==> src/rtl/alarm_clock_multi.sv <==
// Time-of-day core with N programmable alarm slots, ring timeout and snooze.
// Commands are one-cycle pulses; tick is a one-cycle 1 Hz enable.
module alarm_clock_multi #(
    parameter int unsigned N_ALARM    = 4,
    parameter int unsigned H_MOD      = 24,
    parameter int unsigned M_MOD      = 60,
    parameter int unsigned S_MOD      = 60,
    parameter int unsigned RING_LEN   = 30,
    parameter int unsigned SNOOZE_LEN = 300,
    localparam int unsigned IW = (N_ALARM > 1) ? $clog2(N_ALARM) : 1
) (
    input  logic          clk,
    input  logic          reset,
    input  logic          tick,
    input  logic          en,
    input  logic          set_time,
    input  logic          wr_alarm,
    input  logic [IW-1:0] alarm_idx,
    input  logic          alarm_en_in,
    input  logic [5:0]    in_h,
    input  logic [5:0]    in_m,
    input  logic [5:0]    in_s,
    input  logic          stop,
    input  logic          snooze,
    output logic [5:0]    out_h,
    output logic [5:0]    out_m,
    output logic [5:0]    out_s,
    output logic [N_ALARM-1:0] alarm_on,
    output logic          alarming,
    output logic          snoozing,
    output logic [IW-1:0] ring_idx,
    output logic          err
);

    localparam int unsigned RW = $clog2(RING_LEN + 1);
    localparam int unsigned SW = $clog2(SNOOZE_LEN + 1);

    typedef enum logic [1:0] {
        IDLE    = 2'd0,
        RINGING = 2'd1,
        SNOOZED = 2'd2
    } state_t;

    state_t        state, state_next;
    logic [RW-1:0] ring_cnt, ring_cnt_next;
    logic [SW-1:0] snz_cnt, snz_cnt_next;
    logic [IW-1:0] ring_idx_next;

    logic [5:0] slot_h [N_ALARM];
    logic [5:0] slot_m [N_ALARM];
    logic [5:0] slot_s [N_ALARM];

    logic          tick_run, adv, match_pending;
    logic          time_ok, wr_ok, kill;
    logic          s_wrap, m_wrap, h_wrap;
    logic          hit;
    logic [IW-1:0] hit_idx;

    // Input range checks shared by set_time and wr_alarm
    always_comb begin
        time_ok = ({1'b0, in_h} < 7'(H_MOD)) &&
                  ({1'b0, in_m} < 7'(M_MOD)) &&
                  ({1'b0, in_s} < 7'(S_MOD));
        wr_ok   = time_ok && (32'(alarm_idx) < N_ALARM);
    end

    assign tick_run = tick & en;
    assign adv      = tick_run & ~set_time;
    assign s_wrap   = (out_s == 6'(S_MOD - 1));
    assign m_wrap   = (out_m == 6'(M_MOD - 1));
    assign h_wrap   = (out_h == 6'(H_MOD - 1));
    // A valid write that disables the active slot aborts ring/snooze
    assign kill     = wr_alarm & wr_ok & ~alarm_en_in & (alarm_idx == ring_idx);

    // Timekeeping, error pulse and match-evaluation strobe
    always_ff @(posedge clk or negedge reset) begin
        if (!reset) begin
            out_h         <= '0;
            out_m         <= '0;
            out_s         <= '0;
            match_pending <= 1'b0;
            err           <= 1'b0;
        end else begin
            err           <= (set_time & ~time_ok) | (wr_alarm & ~wr_ok);
            match_pending <= adv;
            if (set_time) begin
                if (time_ok) begin
                    out_h <= in_h;
                    out_m <= in_m;
                    out_s <= in_s;
                end
            end else if (adv) begin
                out_s <= s_wrap ? 6'd0 : out_s + 6'd1;
                if (s_wrap) begin
                    out_m <= m_wrap ? 6'd0 : out_m + 6'd1;
                    if (m_wrap) begin
                        out_h <= h_wrap ? 6'd0 : out_h + 6'd1;
                    end
                end
            end
        end
    end

    // Alarm slot table
    always_ff @(posedge clk or negedge reset) begin
        if (!reset) begin
            alarm_on <= '0;
            for (int i = 0; i < int'(N_ALARM); i++) begin
                slot_h[i] <= '0;
                slot_m[i] <= '0;
                slot_s[i] <= '0;
            end
        end else if (wr_alarm && wr_ok) begin
            slot_h[alarm_idx]   <= in_h;
            slot_m[alarm_idx]   <= in_m;
            slot_s[alarm_idx]   <= in_s;
            alarm_on[alarm_idx] <= alarm_en_in;
        end
    end

    // Descending scan so the lowest matching index wins
    always_comb begin
        hit     = 1'b0;
        hit_idx = '0;
        for (int i = int'(N_ALARM) - 1; i >= 0; i--) begin
            if (alarm_on[i] && slot_h[i] == out_h &&
                slot_m[i] == out_m && slot_s[i] == out_s) begin
                hit     = 1'b1;
                hit_idx = IW'(i);
            end
        end
    end

    always_ff @(posedge clk or negedge reset) begin
        if (!reset) begin
            state    <= IDLE;
            ring_cnt <= '0;
            snz_cnt  <= '0;
            ring_idx <= '0;
            alarming <= 1'b0;
            snoozing <= 1'b0;
        end else begin
            state    <= state_next;
            ring_cnt <= ring_cnt_next;
            snz_cnt  <= snz_cnt_next;
            ring_idx <= ring_idx_next;
            alarming <= (state_next == RINGING);
            snoozing <= (state_next == SNOOZED);
        end
    end

    always_comb begin
        state_next    = state;
        ring_cnt_next = ring_cnt;
        snz_cnt_next  = snz_cnt;
        ring_idx_next = ring_idx;
        case (state)
            IDLE: begin
                if (match_pending && hit) begin
                    state_next    = RINGING;
                    ring_idx_next = hit_idx;
                    ring_cnt_next = RW'(RING_LEN);
                end
            end
            RINGING: begin
                if (stop || kill) begin
                    state_next = IDLE;
                end else if (snooze) begin
                    state_next   = SNOOZED;
                    snz_cnt_next = SW'(SNOOZE_LEN);
                end else if (tick_run && ring_cnt != '0) begin
                    ring_cnt_next = ring_cnt - RW'(1);
                    if (ring_cnt == RW'(1)) begin
                        state_next = IDLE;
                    end
                end
            end
            SNOOZED: begin
                if (stop || kill) begin
                    state_next = IDLE;
                end else if (tick_run && snz_cnt != '0) begin
                    snz_cnt_next = snz_cnt - SW'(1);
                    if (snz_cnt == SW'(1)) begin
                        state_next    = RINGING;
                        ring_cnt_next = RW'(RING_LEN);
                    end
                end
            end
            default: state_next = IDLE;
        endcase
    end

endmodule
==> config.mk <==
export PLATFORM = ihp-sg13g2
export DESIGN_NAME = alarm_clock_multi
export DESIGN_NICKNAME = d
export VERILOG_FILES = /design/src/rtl/alarm_clock_multi.sv
export SDC_FILE = /design/constraint.sdc
export NUM_CORES = 1
export LEC_CHECK = 0
export BUFFER_PORTS_ARGS = -buffer_cell sg13g2_buf_2
export CAP_MARGIN = 20
export CELL_PAD_IN_SITES_DETAIL_PLACEMENT = 0
export CELL_PAD_IN_SITES_GLOBAL_PLACEMENT = 1
export CORE_MARGIN = 17
export CORE_UTILIZATION = 34
export CTS_CLUSTER_DIAMETER = 120
export CTS_CLUSTER_SIZE = 5
export DETAILED_ROUTE_END_ITERATION = 10
export HOLD_SLACK_MARGIN = 0.06
export PLACE_DENSITY_LB_ADDON = 0.1
export SYNTH_ARGS = -nofsm -noshare
export SYNTH_HDL_FRONTEND = slang
export SYNTH_SLANG_ARGS = --single-unit
==> constraint.sdc <==
create_clock -name clk -period 1.3 [get_ports clk]
set_clock_uncertainty 0.2 [all_clocks]
set_input_delay 0.13 -clock clk [delete_from_list [all_inputs] [get_ports clk]]
set_output_delay 0.13 -clock clk [all_outputs]
set_load 0.01 [all_outputs]
Word level (Yosys, flattened, before mapping)

Cells that the tools add are included.

Latch bits: 0
Register bits: 116
Memories kept: 0
Memory bits (read-only): 0
Memory bits (writable): 0
Logic and storage cells: 167

Add/subtract/negate cells: 5
Equality and inequality tests: 31
Multiplexer cells: 53
Multipliers: 0
Reductions and logical operators: 35
Shifts and indexed selects: 0
Bitwise logic cells: 12
Order comparisons: 7
Div/mod/pow operators: 0

Operator list:

| kind                | number |
|---|---|
| $mux 6              | 16 |
| $bwmux 24           | 3 |
| $eq 6x6->1          | 12 |
| $mux 9              | 4 |
| $mux 5              | 7 |
| $mux 2              | 12 |
| $logic_and 1x1->1   | 20 |
| $add 6x1->6 const B | 3 |
| $pmux 9 s2          | 1 |
| $ne 2x2->1 const B  | 8 |
| $pmux 5 s3          | 1 |
| $demux 6 s2         | 1 |
| $eq 6x6->1 const B  | 2 |
| $lt 6x6->1 const B  | 2 |
| $eq 9x1->1 const B  | 1 |
| $reduce_bool 9->1   | 1 |
| $sub 9x1->9 const B | 1 |
| $reduce_and 8->1    | 1 |
| $reduce_bool 2->1   | 4 |
| $and 1x1->1         | 7 |
| $eq 6x5->1 const B  | 1 |
| $lt 6x5->1 const B  | 1 |
| $pmux 2 s3          | 1 |
| $eq 5x1->1 const B  | 1 |
| 23 further kinds    | 32 |

Longest topological paths before layout

Gate-level depths: netlist of run 1.

Depth after elaboration: 12
Gate-level depth with buffers: 9

Least setup slack after synthesis of run 1

No wires, ideal clock.

Path kind: register to register
Start point: reg out_s[0]
End point: reg out_h[0]
Arrival time: 1.148 ns
Data required time: 0.976 ns
Path buffers: 2
Slack: -0.172 ns
Setup time: 0.124 ns
Stages on the path, launching flop included: 10
Period minus slack after synthesis: 1.472 ns
Path through: dfrbpq_1 buf_4 and2_2 and4_1 nor2b_2 a21oi_2 nand2b_1 buf_4 o21ai_1 o21ai_1

Word-level cells in the longest chain between the ends: 3

RTL lines:

| element                     | RTL line | text |
|---|---|---|
| from (decl)                 | 27       | `output logic [5:0] out_s,` |
| from (signal assigned)      | 90       | `out_s <= in_s;` |
| from (signal assigned)      | 93       | `out_s <= s_wrap ? 6'd0 : out_s + 6'd1;` |
| $eq 6x6->1                  | 69       | `assign s_wrap = (out_s == 6'(S_MOD - 1));` |
| $reduce_bool 2->1 (no line) | -        |  |
| $reduce_and 4->1 (no line)  | -        |  |
| to (signal assigned)        | 88       | `out_h <= in_h;` |
| to (signal assigned)        | 97       | `out_h <= h_wrap ? 6'd0 : out_h + 6'd1;` |
| to (decl)                   | 25       | `output logic [5:0] out_h,` |

Every way passes these cells.
A chain may end at the register's enable or synchronous reset.

Worst setup path in the final report of run 1

Same ends and word-level chain as after synthesis.

==> impl_results.md, run 1 <==
- Status: finished with violations
- Failing checks: max-fanout violations, negative setup slack
- Final Cycle Share: 117%
- Combinational share of power: 18.0%
- Fin nets: 939
- Final setup TNS: -4.89 ns
- Arrival time at the worst endpoint: 1.57 ns
- Leak: 1080 nW
- Crit path kind: reg -> reg
- Max-fanout violation count: 1
- Starting density of the core: 34.9%
- NetSw: 2.98 mW
- WP data required: 1.34 ns
- Hold Vio Cnt, Final: 0
- Post-DRT Antenna Nets: 0
- First-pass GRT wire length: 40,400 µm
- Vias/cell: 5.72
- Worst setup EP type: flip-flop
- Vias in the first global route: between 5,000 and 6,000
- Yosys reg bits: 114
- Most frequent cells in the layout: buf_1 (192), dfrbpq_1 (96), buf_2 (79)
- Int Power: between 10 and 15 mW
- Max-Cap Viols: 0
- Pre-antenna DRT Iters: 4
- Max rail drop VDD: 18.3 mV
- Fin worst setup slack: -0.225 ns
- Tap cells: 0
- Power per Cell Area: 886 nW/µm²
- Gpl congestion: around 0.47
- Post-Syn Nets: between 500 and 600
- CORE AREA: 30,800 µm²
- Post-Syn Area per Cell: 19.1 µm²
- Yosys cell types: 38
- Gate Count Post-Synth: 564
- Yosys Warn Count: 1
- Clk sinks: 114
- Setup violations, final: 31
- H-tree lvl count: 5
- Die width: 212 µm
- Switching share of total power: 21.8%
- Vias: 5,275
- Clock share of power: 37.4%
- Die height: about 210 µm
- Fillers: 1,797
- DRC violations left: 0
- Area Growth Syn to Fin: 43.4%
- Total power: 13.7 mW
- Worst slew pin tran: 0.273 ns
- Ys flop type: dfrbpq_1
- Reg power frac: 44.6%
- Clock Latency Late Sink: approximately 0.37 ns
- Clock Pin Slew Worst Setup and Hold Paths: 0.02 ns
- Die footprint: approximately 45,000 µm²
- Worst hold path type: in -> reg
- Largest net degree at the start of global routing: 17
- CTS tree: done
- Mapped cell area: between 10,000 and 15,000 µm²
- IO buf count: 55
- HPWL Detailed: ~20,000 µm
- Max Slew Vio Count: 0
- Ratio of cells with drive above 1 in the final layout: 23.6%
- Seq/Total Area, Yosys: 51.9%
- WL per Instance: about 28 µm
- RSZ-0062 raised after global routing: yes
- Drt initial violations: 183
- Commonest non-fill, non-tap cell in the layout: buf_1
- Maximum clock frequency: ~660 MHz
- CTS max path bufs: 3
- Initial antenna violation count: 0
- Root buf cell: buf_8
- Cts bufs inserted: 49
- Crit path launch type: flip-flop
- Number of diodes: 0
- Global Route Usage Sum: 8.06%
- Max FO, Critical Path: 6
- Slew HR: 89.1%
- Min Clock Period, post-route: 1.53 ns
- Overall routed net length: between 20,000 and 30,000 µm
- Gr ovfl total: 0
- # IOs: 56
- FP Rows: 46
## layer usage
metal	wire length (µm)	vias to the layer above	GRT usage, %
Metal1	-	2748	-
Metal2	14300	2460	20.4
Metal3	11600	67	12.7
Metal4	421	0	0.0492
Metal5	0	-	0
## state kept, by name, indices dropped and copies added (netlist names)
| register | count |
|---|---|
| slot_h | 24 |
| slot_m | 24 |
| slot_s | 24 |
| snz_cnt | 9 |
| out_h | 6 |
| out_m | 6 |
| out_s | 6 |
| ring_cnt | 5 |
| alarm_on | 4 |
| ring_idx | 2 |
| alarming | 1 |
| err | 1 |
| match_pending | 1 |
| snoozing | 1 |
## power groups by stage
stage | combinational, mW | clock (mW) | sequential, mW
finish | 2.46 | 5.11 | 6.10
global route | 2.72 | 5.37 | 6.17
CTS | 2.44 | 5.16 | 6.10
detailed placement | 2.31 | 0 | 6.10
global placement | 2.31 | 0 | 6.09
floorplan | 1.38 | 0 | 5.96
## through the flow
stage	cell area [µm²]	worst slack, ns	instances	hold WS (ns)	utilization, %
2_1_floorplan	10800	-0.108	564	0.0270	-
3_3_place_gp	13000	-0.325	807	0.0852	42.1
3_5_place_dp	13000	-0.353	808	0.0920	42.1
4_1_cts	15300	-0.211	913	-0.00128	49.6
5_1_grt	15400	-0.349	922	0.0614	50.1
6_report	15400	-0.225	922	0.0307	50.1
## repair_timing
item / in CTS / in global routing
hold buffers: 29 / 2
setup buffers: 16 / 10
endpoints found under the hold margin: 119 / 5
setup endpoints to repair: 31 / 91
pin swaps: 45 / 20
resized for setup: 34 / 19
## kinds of logic (layout without fill, tap and decap cells)
family,after synthesis,in the layout,synth area share [%]
and+or+nand+nor,157,157,13.5
DFF,114,114,51.9
AOI/OAI and AO/OA,84,84,7.71
xor gates and xnor gates,77,77,10.4
muxes,70,70,11.9
buffers and inverters,62,420,4.64
## Yosys cell counts (7+ instances only)
cell type	number	area share, %
nand3_1	13	1.1
a21oi_1	21	1.8
o21ai_1	44	3.7
buf_2	25	2.1
dfrbpq_1	114	52
xnor2_1	64	8.6
nand4_1	23	2.3
mux2_1	66	11
nor3_1	22	1.9
inv_1	23	1.2
buf_1	8	0.54
xor2_1	13	1.8
nand2_1	21	1.4
nor2_1	30	2.0
and2_1	12	1.0
nor2b_1	7	0.59
a22oi_1	8	0.81
## layout make-up
class,instances,area [µm²],area share [%]
Inverter,24,132,0.859
Clock buffer,49,1500,9.75
Timing Repair Buffer,333,3310,21.5
Clock inverter,14,76.2,0.494
Multi-Input combinational cell,388,4780,31.0
Sequential cell,114,5620,36.4
## final timing paths
| path | from | end | slack (ns) | cells past startpoint |
|---|---|---|---|---|
| worst max register to register | out_s[0] | out_h[0] | -0.23 | 9 |
| max in group asynchronous | reset | alarm_on[3] | 0.10 | 5 |
| worst min register to register | slot_s[5] | slot_s[5] | 0.10 | 2 |
| worst min-delay path | tick | alarming | 0.03 | 7 |
| min in group asynchronous | reset | slot_s[18] | 0.18 | 2 |
| worst max-delay path | out_s[0] | out_h[0] | -0.23 | 9 |
## worst max-delay path, stage by stage, from the launching register on
cell and delay, ns:
dfrbpq_2 0.21, buf_1 0.09, and2_2 0.12, and4_1 0.15, nor2b_2 0.12, a21oi_2 0.11
buf_8 0.12, nor2b_2 0.12, o21ai_1 0.07, o21ai_1 0.08
No activity file was read; power rests on OpenSTA's default activity.
==> run 2: changes to the inputs <==
Settings changed: TNS_END_PERCENT set to 30.
==> run 2 against run 1 <==
Effect of this change:
- the flow still finishes with violations (max-fanout violations, negative setup slack)
- critical path depth up 6
- clock power hardly changed
- final cell count rose by 3.9%
- sequential share of layout area down 0.69 points
- routed wire length is 3.1% higher
- worst hold slack improved by 0.036 ns
- count of clock-buffer cells in the layout unchanged
- final area increased by 1.7%
- sequential cell count unchanged
- largest power group unchanged
- highest routed layer is now Metal5
==> impl_results.md, run 2 (synthesized netlist as in run 1, its figures left out) <==
- Vias/cell: 5.67 (-0.97%)
- Max rail drop VDD: 17.4 mV (-5.1%)
- Final Instance Area: 15,700 µm² (+1.7%)
- First-pass GRT wire length: 40,900 µm (+1.2%)
- Worst hold path type: in -> reg
- RSZ-0062 raised after global routing: yes
- WP data required: 1.31 ns (-0.03 ns)
- Number of diodes: 0 (unchanged)
- NetSw: 3.04 mW (+2.1%)
- Vias: 5,428 (+2.9%)
- Min Clock Period, post-route: 1.57 ns (+0.0463 ns)
- Dpl cell area: 13,100 µm² (+1.3%)
- Hold Vio Cnt, Final: 0 (unchanged)
- CTS max path bufs: 3 (unchanged)
- WL per Instance: 28.2 µm (-0.79%)
- Clock share of power: 37.1% (-0.3 points)
- Most frequent cells in the layout: buf_1 (224), dfrbpq_1 (103), buf_2 (88)
- Die footprint: 44,900 µm² (unchanged)
- Int Power: 10.8 mW (+0.79%)
- Worst slew pin tran: 0.272 ns (-0.000595 ns)
- Arrival time at the worst endpoint: 1.58 ns (about the same)
- Switching share of total power: 22.0% (+0.23 points)
- # IOs: 56 (unchanged)
- Max-Cap Viols: 0 (unchanged)
- Leak: 1070 nW (-0.99%)
- Gpl congestion: 0.463 (-0.88%)
- Worst setup EP type: flip-flop
- Largest registers: slot_h (24), slot_m (24), slot_s (24)
- Post-DRT Antenna Nets: 0 (unchanged)
- Die width: 212 µm (unchanged)
- Ratio of cells with drive above 1 in the final layout: 22.3% (-1.3 points)
- Combinational share of power: 18.9% (+0.9 points)
- Final Cycle Share: 121% (+3.6 points)
- Hold Crit Depth: 6 (-1)
- Crit path launch type: flip-flop
- Starting density of the core: 34.9% (unchanged)
- CORE AREA: 30,800 µm² (unchanged)
- Fin nets: 975 (+3.8%)
- Slew HR: 89.2% (about the same)
- Vias in the first global route: 5,777 (+1.9%)
- Initial antenna violation count: 0 (unchanged)
- Clock Pin Slew Worst Setup and Hold Paths: 0.02 ns (about the same)
- Reg power frac: 44.0% (-0.6 points)
- Max Slew Vio Count: 0 (unchanged)
- R2r worst-path depth: 15 (+6)
- Drt initial violations: 279 (+52%)
- FP Rows: 46 (unchanged)
- Final setup TNS: -3.93 ns (+0.965 ns)
- Commonest non-fill, non-tap cell in the layout: buf_1
- HPWL Detailed: 20,400 µm (+1.5%)
- Setup violations, final: 31 (unchanged)
- Status: finished with violations
- H-tree lvl count: 5 (unchanged)
- Cts bufs inserted: 49 (unchanged)
- Max FO, Critical Path: 3 (-3)
- Maximum clock frequency: 636 MHz (-2.9%)
- Global Route Usage Sum: 8.22% (+0.16 points)
- Gr ovfl total: 0 (unchanged)
- Fin worst setup slack: -0.272 ns (-0.0463 ns)
- Power per Cell Area: 881 nW/µm² (-0.60%)
- Overall routed net length: 27,100 µm (+3.1%)
- Clock Latency Late Sink: 0.38 ns (about the same)
- IO buf count: 55 (unchanged)
- Failing checks: max-fanout violations, negative setup slack
- Tap cells: 0 (unchanged)
- Die height: 212 µm (unchanged)
- Max-fanout violation count: 1 (unchanged)
- DRC violations left: 0 (unchanged)
- Largest net degree at the start of global routing: 17 (unchanged)
- Area Growth Syn to Fin: 45.8%
- Crit path kind: reg -> reg
- Pre-antenna DRT Iters: 4 (unchanged)
- Clk sinks: 114 (unchanged)
- Root buf cell: buf_8
- CTS tree: done
==> run 2: cell types whose count changed in the layout (fill, tap and decap cells not counted), sizes merged <==
| cell | before | now |
|---|---|---|
| buf | 353 | 391 |
| dlygate4sd3 | 29 | 27 |
==> run 2: timing repair <==
item	CTS	global route
setup buffers	31	16
resized for setup	17	29
endpoints found under the setup margin	29	94
pin swaps	28	23
hold endpoints to repair	132	2
hold buffers	27	1
==> run 2: metrics by stage <==
| stage | hold slack, ns | power (mW) | utilization (%) | setup slack [ns] | instances |
|---|---|---|---|---|---|
| final | 0.0668 | 13.8 | 50.9 | -0.272 | 958 |
| after global routing | 0.0799 | 14.4 | 50.9 | -0.367 | 958 |
| after CTS | 0.0547 | 13.8 | 50.2 | -0.238 | 947 |
| after detailed placement | 0.0889 | 8.50 | 42.6 | -0.372 | 826 |
| after global placement | 0.0853 | 8.50 | 42.6 | -0.330 | 826 |
| after floorplan | 0.0270 | 7.32 | - | -0.110 | 564 |
==> run 2: critical path, stage by stage, from the launching register on <==
cell	delay (ns)
dfrbpq_2	0.20
buf_2	0.08
buf_1	0.06
buf_1	0.06
buf_1	0.07
buf_1	0.07
buf_1	0.06
buf_1	0.06
buf_1	0.06
buf_1	0.06
buf_1	0.07
buf_2	0.07
buf_1	0.07
buf_1	0.07
nor2_1	0.04
a221oi_1	0.11
==> run 2: final timing paths <==
path,from,to,slack [ns]
worst max-delay path,out_s[5],out_s[5],-0.27
worst min-delay path,wr_alarm,snoozing,0.07
worst max register to register,out_s[5],out_s[5],-0.27
worst min register to register,snz_cnt[8],snz_cnt[8],0.09
max in group asynchronous,reset,ring_cnt[4],0.31
min in group asynchronous,reset,ring_idx[0],0.30
==> run 2: final cells by class <==
class	instances	area, µm²
Sequential cell	114	5600
Fill cell	1766	15100
Clock buffer	49	1500
Clock inverter	14	76.2
Timing Repair Buffer	369	3600
Inverter	24	138
Multi-Input combinational cell	388	4770
==> run 2: routing by layer <==
| layer | part of all wire, % | track usage [%] | routed length (µm) |
|---|---|---|---|
| Metal5 | 0.0037 | 0 | 1 |
| Metal2 | 52 | 20.0 | 14000 |
| Metal4 | 2.8 | 0 | 766 |
| Metal3 | 46 | 13.5 | 12300 |
==> run 2: power groups by stage <==
stage                     Sequential [mW]  Combinational, mW  Clock, mW
after floorplan                      5.96               1.36          0
after global placement               6.10               2.40          0
after detailed placement             6.11               2.39          0
after CTS                            6.09               2.54       5.16
after global routing                 6.15               2.88       5.38
final                                6.08               2.61       5.12
==> run 3: changes to the inputs <==
Settings changed: GPL_TIMING_DRIVEN set to 0.
==> run 3 against run 2 <==
Effect of this change:
- register-to-register slack lost 0.05 ns
- largest power group unchanged
- fmax shrank 2.9%
- worst hold slack lost 0.029 ns
- via count shrank 7.1%
- clock power is essentially flat
- sequential share of layout area grew 2.4 points
- final cell count shrank 15%
- the run still ends with max-fanout violations, negative setup slack unresolved
==> impl_results.md, run 3 (synthesized netlist as in run 1, its figures left out) <==
- Status: finished with violations
- Failing checks: max-fanout violations, negative setup slack
- Cts bufs inserted: 49 (unchanged)
- Pre-antenna DRT Iters: 4 (unchanged)
- Ratio of cells with drive above 1 in the final layout: 25.1% (+2.8 points)
- Max FO, Critical Path: 5 (+2)
- Vias/cell: 6.18 (+9.1%)
- Starting density of the core: 34.9% (unchanged)
- Worst setup EP type: flip-flop
- Power per Cell Area: 932 nW/µm² (+5.8%)
- Vias in the first global route: 5,141 (-11%)
- Die height: 212 µm (unchanged)
- Crit path kind: reg -> reg
- IO buf count: 54 (-1.8%)
- Reg2reg setup slack: -0.32 ns (-0.05 ns)
- Reg2Reg Launch Point: out_s[1]
- Final Cycle Share: 124% (+3.6 points)
- Fin worst setup slack: -0.318 ns (-0.0464 ns)
- Global Route Usage Sum: 8.03% (-0.19 points)
- Area Growth Syn to Fin: 36.8%
- Arrival time at the worst endpoint: 1.67 ns (+0.09 ns)
- Worst setup path end: ring_cnt[0]
- Max-Cap Viols: 0 (unchanged)
- Combinational share of power: 18.7% (-0.2 points)
- Total power: 13.7 mW (-0.76%)
- DRC violations left: 0 (unchanged)
- Worst slew pin tran: 0.368 ns (+0.0958 ns)
- Hold Crit Depth: 6 (unchanged)
- Final setup TNS: -7.07 ns (-3.15 ns)
- First-pass GRT wire length: 39,200 µm (-4.2%)
- Hold Vio Cnt, Final: 0 (unchanged)
- Min Clock Period, post-route: 1.62 ns (+0.0464 ns)
- Clock Latency Late Sink: 0.37 ns (about the same)
- Clk sinks: 114 (unchanged)
- Setup violations, final: 50 (+61%)
- CORE AREA: 30,800 µm² (unchanged)
- FP Rows: 46 (unchanged)
- Fillers: 1,789 (+1.3%)
- Largest registers: slot_h (24), slot_m (24), slot_s (24)
- Maximum clock frequency: 618 MHz (-2.9%)
- Fin nets: 833 (-15%)
- Root buf cell: buf_8
- Gr ovfl total: 0 (unchanged)
- Initial antenna violation count: 0 (unchanged)
- Crit path launch type: flip-flop
- WL per Instance: 33.7 µm (+19%)
- # IOs: 56 (unchanged)
- Clock share of power: 37.4% (+0.3 points)
- Final Instance Area: 14,700 µm² (-6.2%)
- Most frequent cells in the layout: dfrbpq_1 (100), buf_1 (88), buf_2 (69)
- CTS tree: done
- Commonest non-fill, non-tap cell in the layout: dfrbpq_1
- Die width: 212 µm (unchanged)
- Worst hold path type: in -> reg
- Slew HR: 85.3% (-3.8 points)
- Crit path from: out_s[1]
- Reg power frac: 43.9% (about the same)
- Worst R2R End: ring_cnt[0]
- Metal4 WL: 815 µm (+6.4%)
- RSZ-0062 raised after global routing: yes
- Max Slew Vio Count: 0 (unchanged)
- Final Non-Filler Cells: 816 (-15%)
- Metal3 wire length: 12,200 µm (-1.0%)
- Dpl cell area: 11,600 µm² (-12%)
- Max rail drop VDD: 35.6 mV (+100%)
- Number of diodes: 0 (unchanged)
- Clock Pin Slew Worst Setup and Hold Paths: 0.02 ns (about the same)
- Post-DRT Antenna Nets: 0 (unchanged)
- Vias: 5,044 (-7.1%)
- Uppermost layer routed: Metal4
- Worst hold-check slack: 0.0380 ns (-0.0288 ns)
- Core Util, Final: 47.8% (-3.1 points)
- Overall routed net length: 27,500 µm (+1.6%)
- Tap cells: 0 (unchanged)
- NetSw: 2.95 mW (-2.9%)
- Dpl ws: -0.854 ns (-0.482 ns)
- Drt initial violations: 223 (-20%)
- R2r worst-path depth: 8 (-7)
- Leak: 1120 nW (+5.4%)
- Max-fanout violation count: 1 (unchanged)
- Switching share of total power: 21.5% (-0.49 points)
- HPWL Detailed: 19,300 µm (-5.5%)
- Int Power: 10.8 mW (-0.14%)
- Die footprint: 44,900 µm² (unchanged)
- H-tree lvl count: 5 (unchanged)
- CTS max path bufs: 3 (unchanged)
- DP Cell Count: 656 (-21%)
- WP data required: 1.35 ns (+0.04 ns)
- Largest net degree at the start of global routing: 17 (unchanged)
- Gpl congestion: 0.470 (+1.6%)
- Metal2 wire length: 14,500 µm (+3.6%)
run 3: cell count changes in the layout (fill, tap and decap cells not counted), sizes merged:
cell         change
dlygate4sd3      +6
buf            -148
run 3: final cells by class:
type / instances / area, µm² / area share (%)
Sequential cell: 114 / 5610 / 38.1
Multi-Input combinational cell: 388 / 4750 / 32.3
Timing Repair Buffer: 196 / 2190 / 14.9
Clock buffer: 49 / 1500 / 10.2
Buffer: 31 / 445 / 3.02
Inverter: 24 / 134 / 0.912
Clock inverter: 14 / 76.2 / 0.518
run 3: worst min-delay path by stage:
stage | startpoint | end | slack (ns)
floorplan | reset | alarm_on[0] | 0.03
global placement | slot_h[23] | slot_h[23] | 0.07
detailed placement | slot_h[23] | slot_h[23] | 0.08
CTS | set_time | out_m[0] | 0.06
global route | alarm_idx[0] | snoozing | 0.05
finish | alarm_idx[0] | snoozing | 0.04
run 3: power groups by stage:
stage	clock network, mW	logic, mW	registers, mW
2_1_floorplan	0	1.36	5.96
3_3_place_gp	0	2.07	5.99
3_5_place_dp	0	2.13	5.99
4_1_cts	5.16	2.45	6.00
5_1_grt	5.37	2.78	6.07
6_report	5.12	2.57	6.02
run 3: worst max-delay path, stage by stage (launching register included):
cell and delay, ns:
dfrbpq_2 0.23, xnor2_1 0.15, nand4_1 0.22, nor2_2 0.13, nand3_1 0.14, nand4_1 0.11
a21oi_2 0.10, buf_8 0.11, a21o_1 0.10
run 3: metal layers:
| metal | global-route usage, % | vias up |
|---|---|---|
| Metal1 | - | 2543 |
| Metal2 | 19.6 | 2392 |
| Metal3 | 13.0 | 109 |
| Metal4 | 0.295 | 0 |
| Metal5 | 0 | - |
run 3: timing repair:
item | CTS | global route
endpoints found under the setup margin | 85 | 69
gates resized for setup | 83 | 23
pin swaps | 39 | 39
hold endpoints to repair | 109 | 18
hold buffers | 31 | 5
gates cloned | 0 | 0
setup buffers | 28 | 48
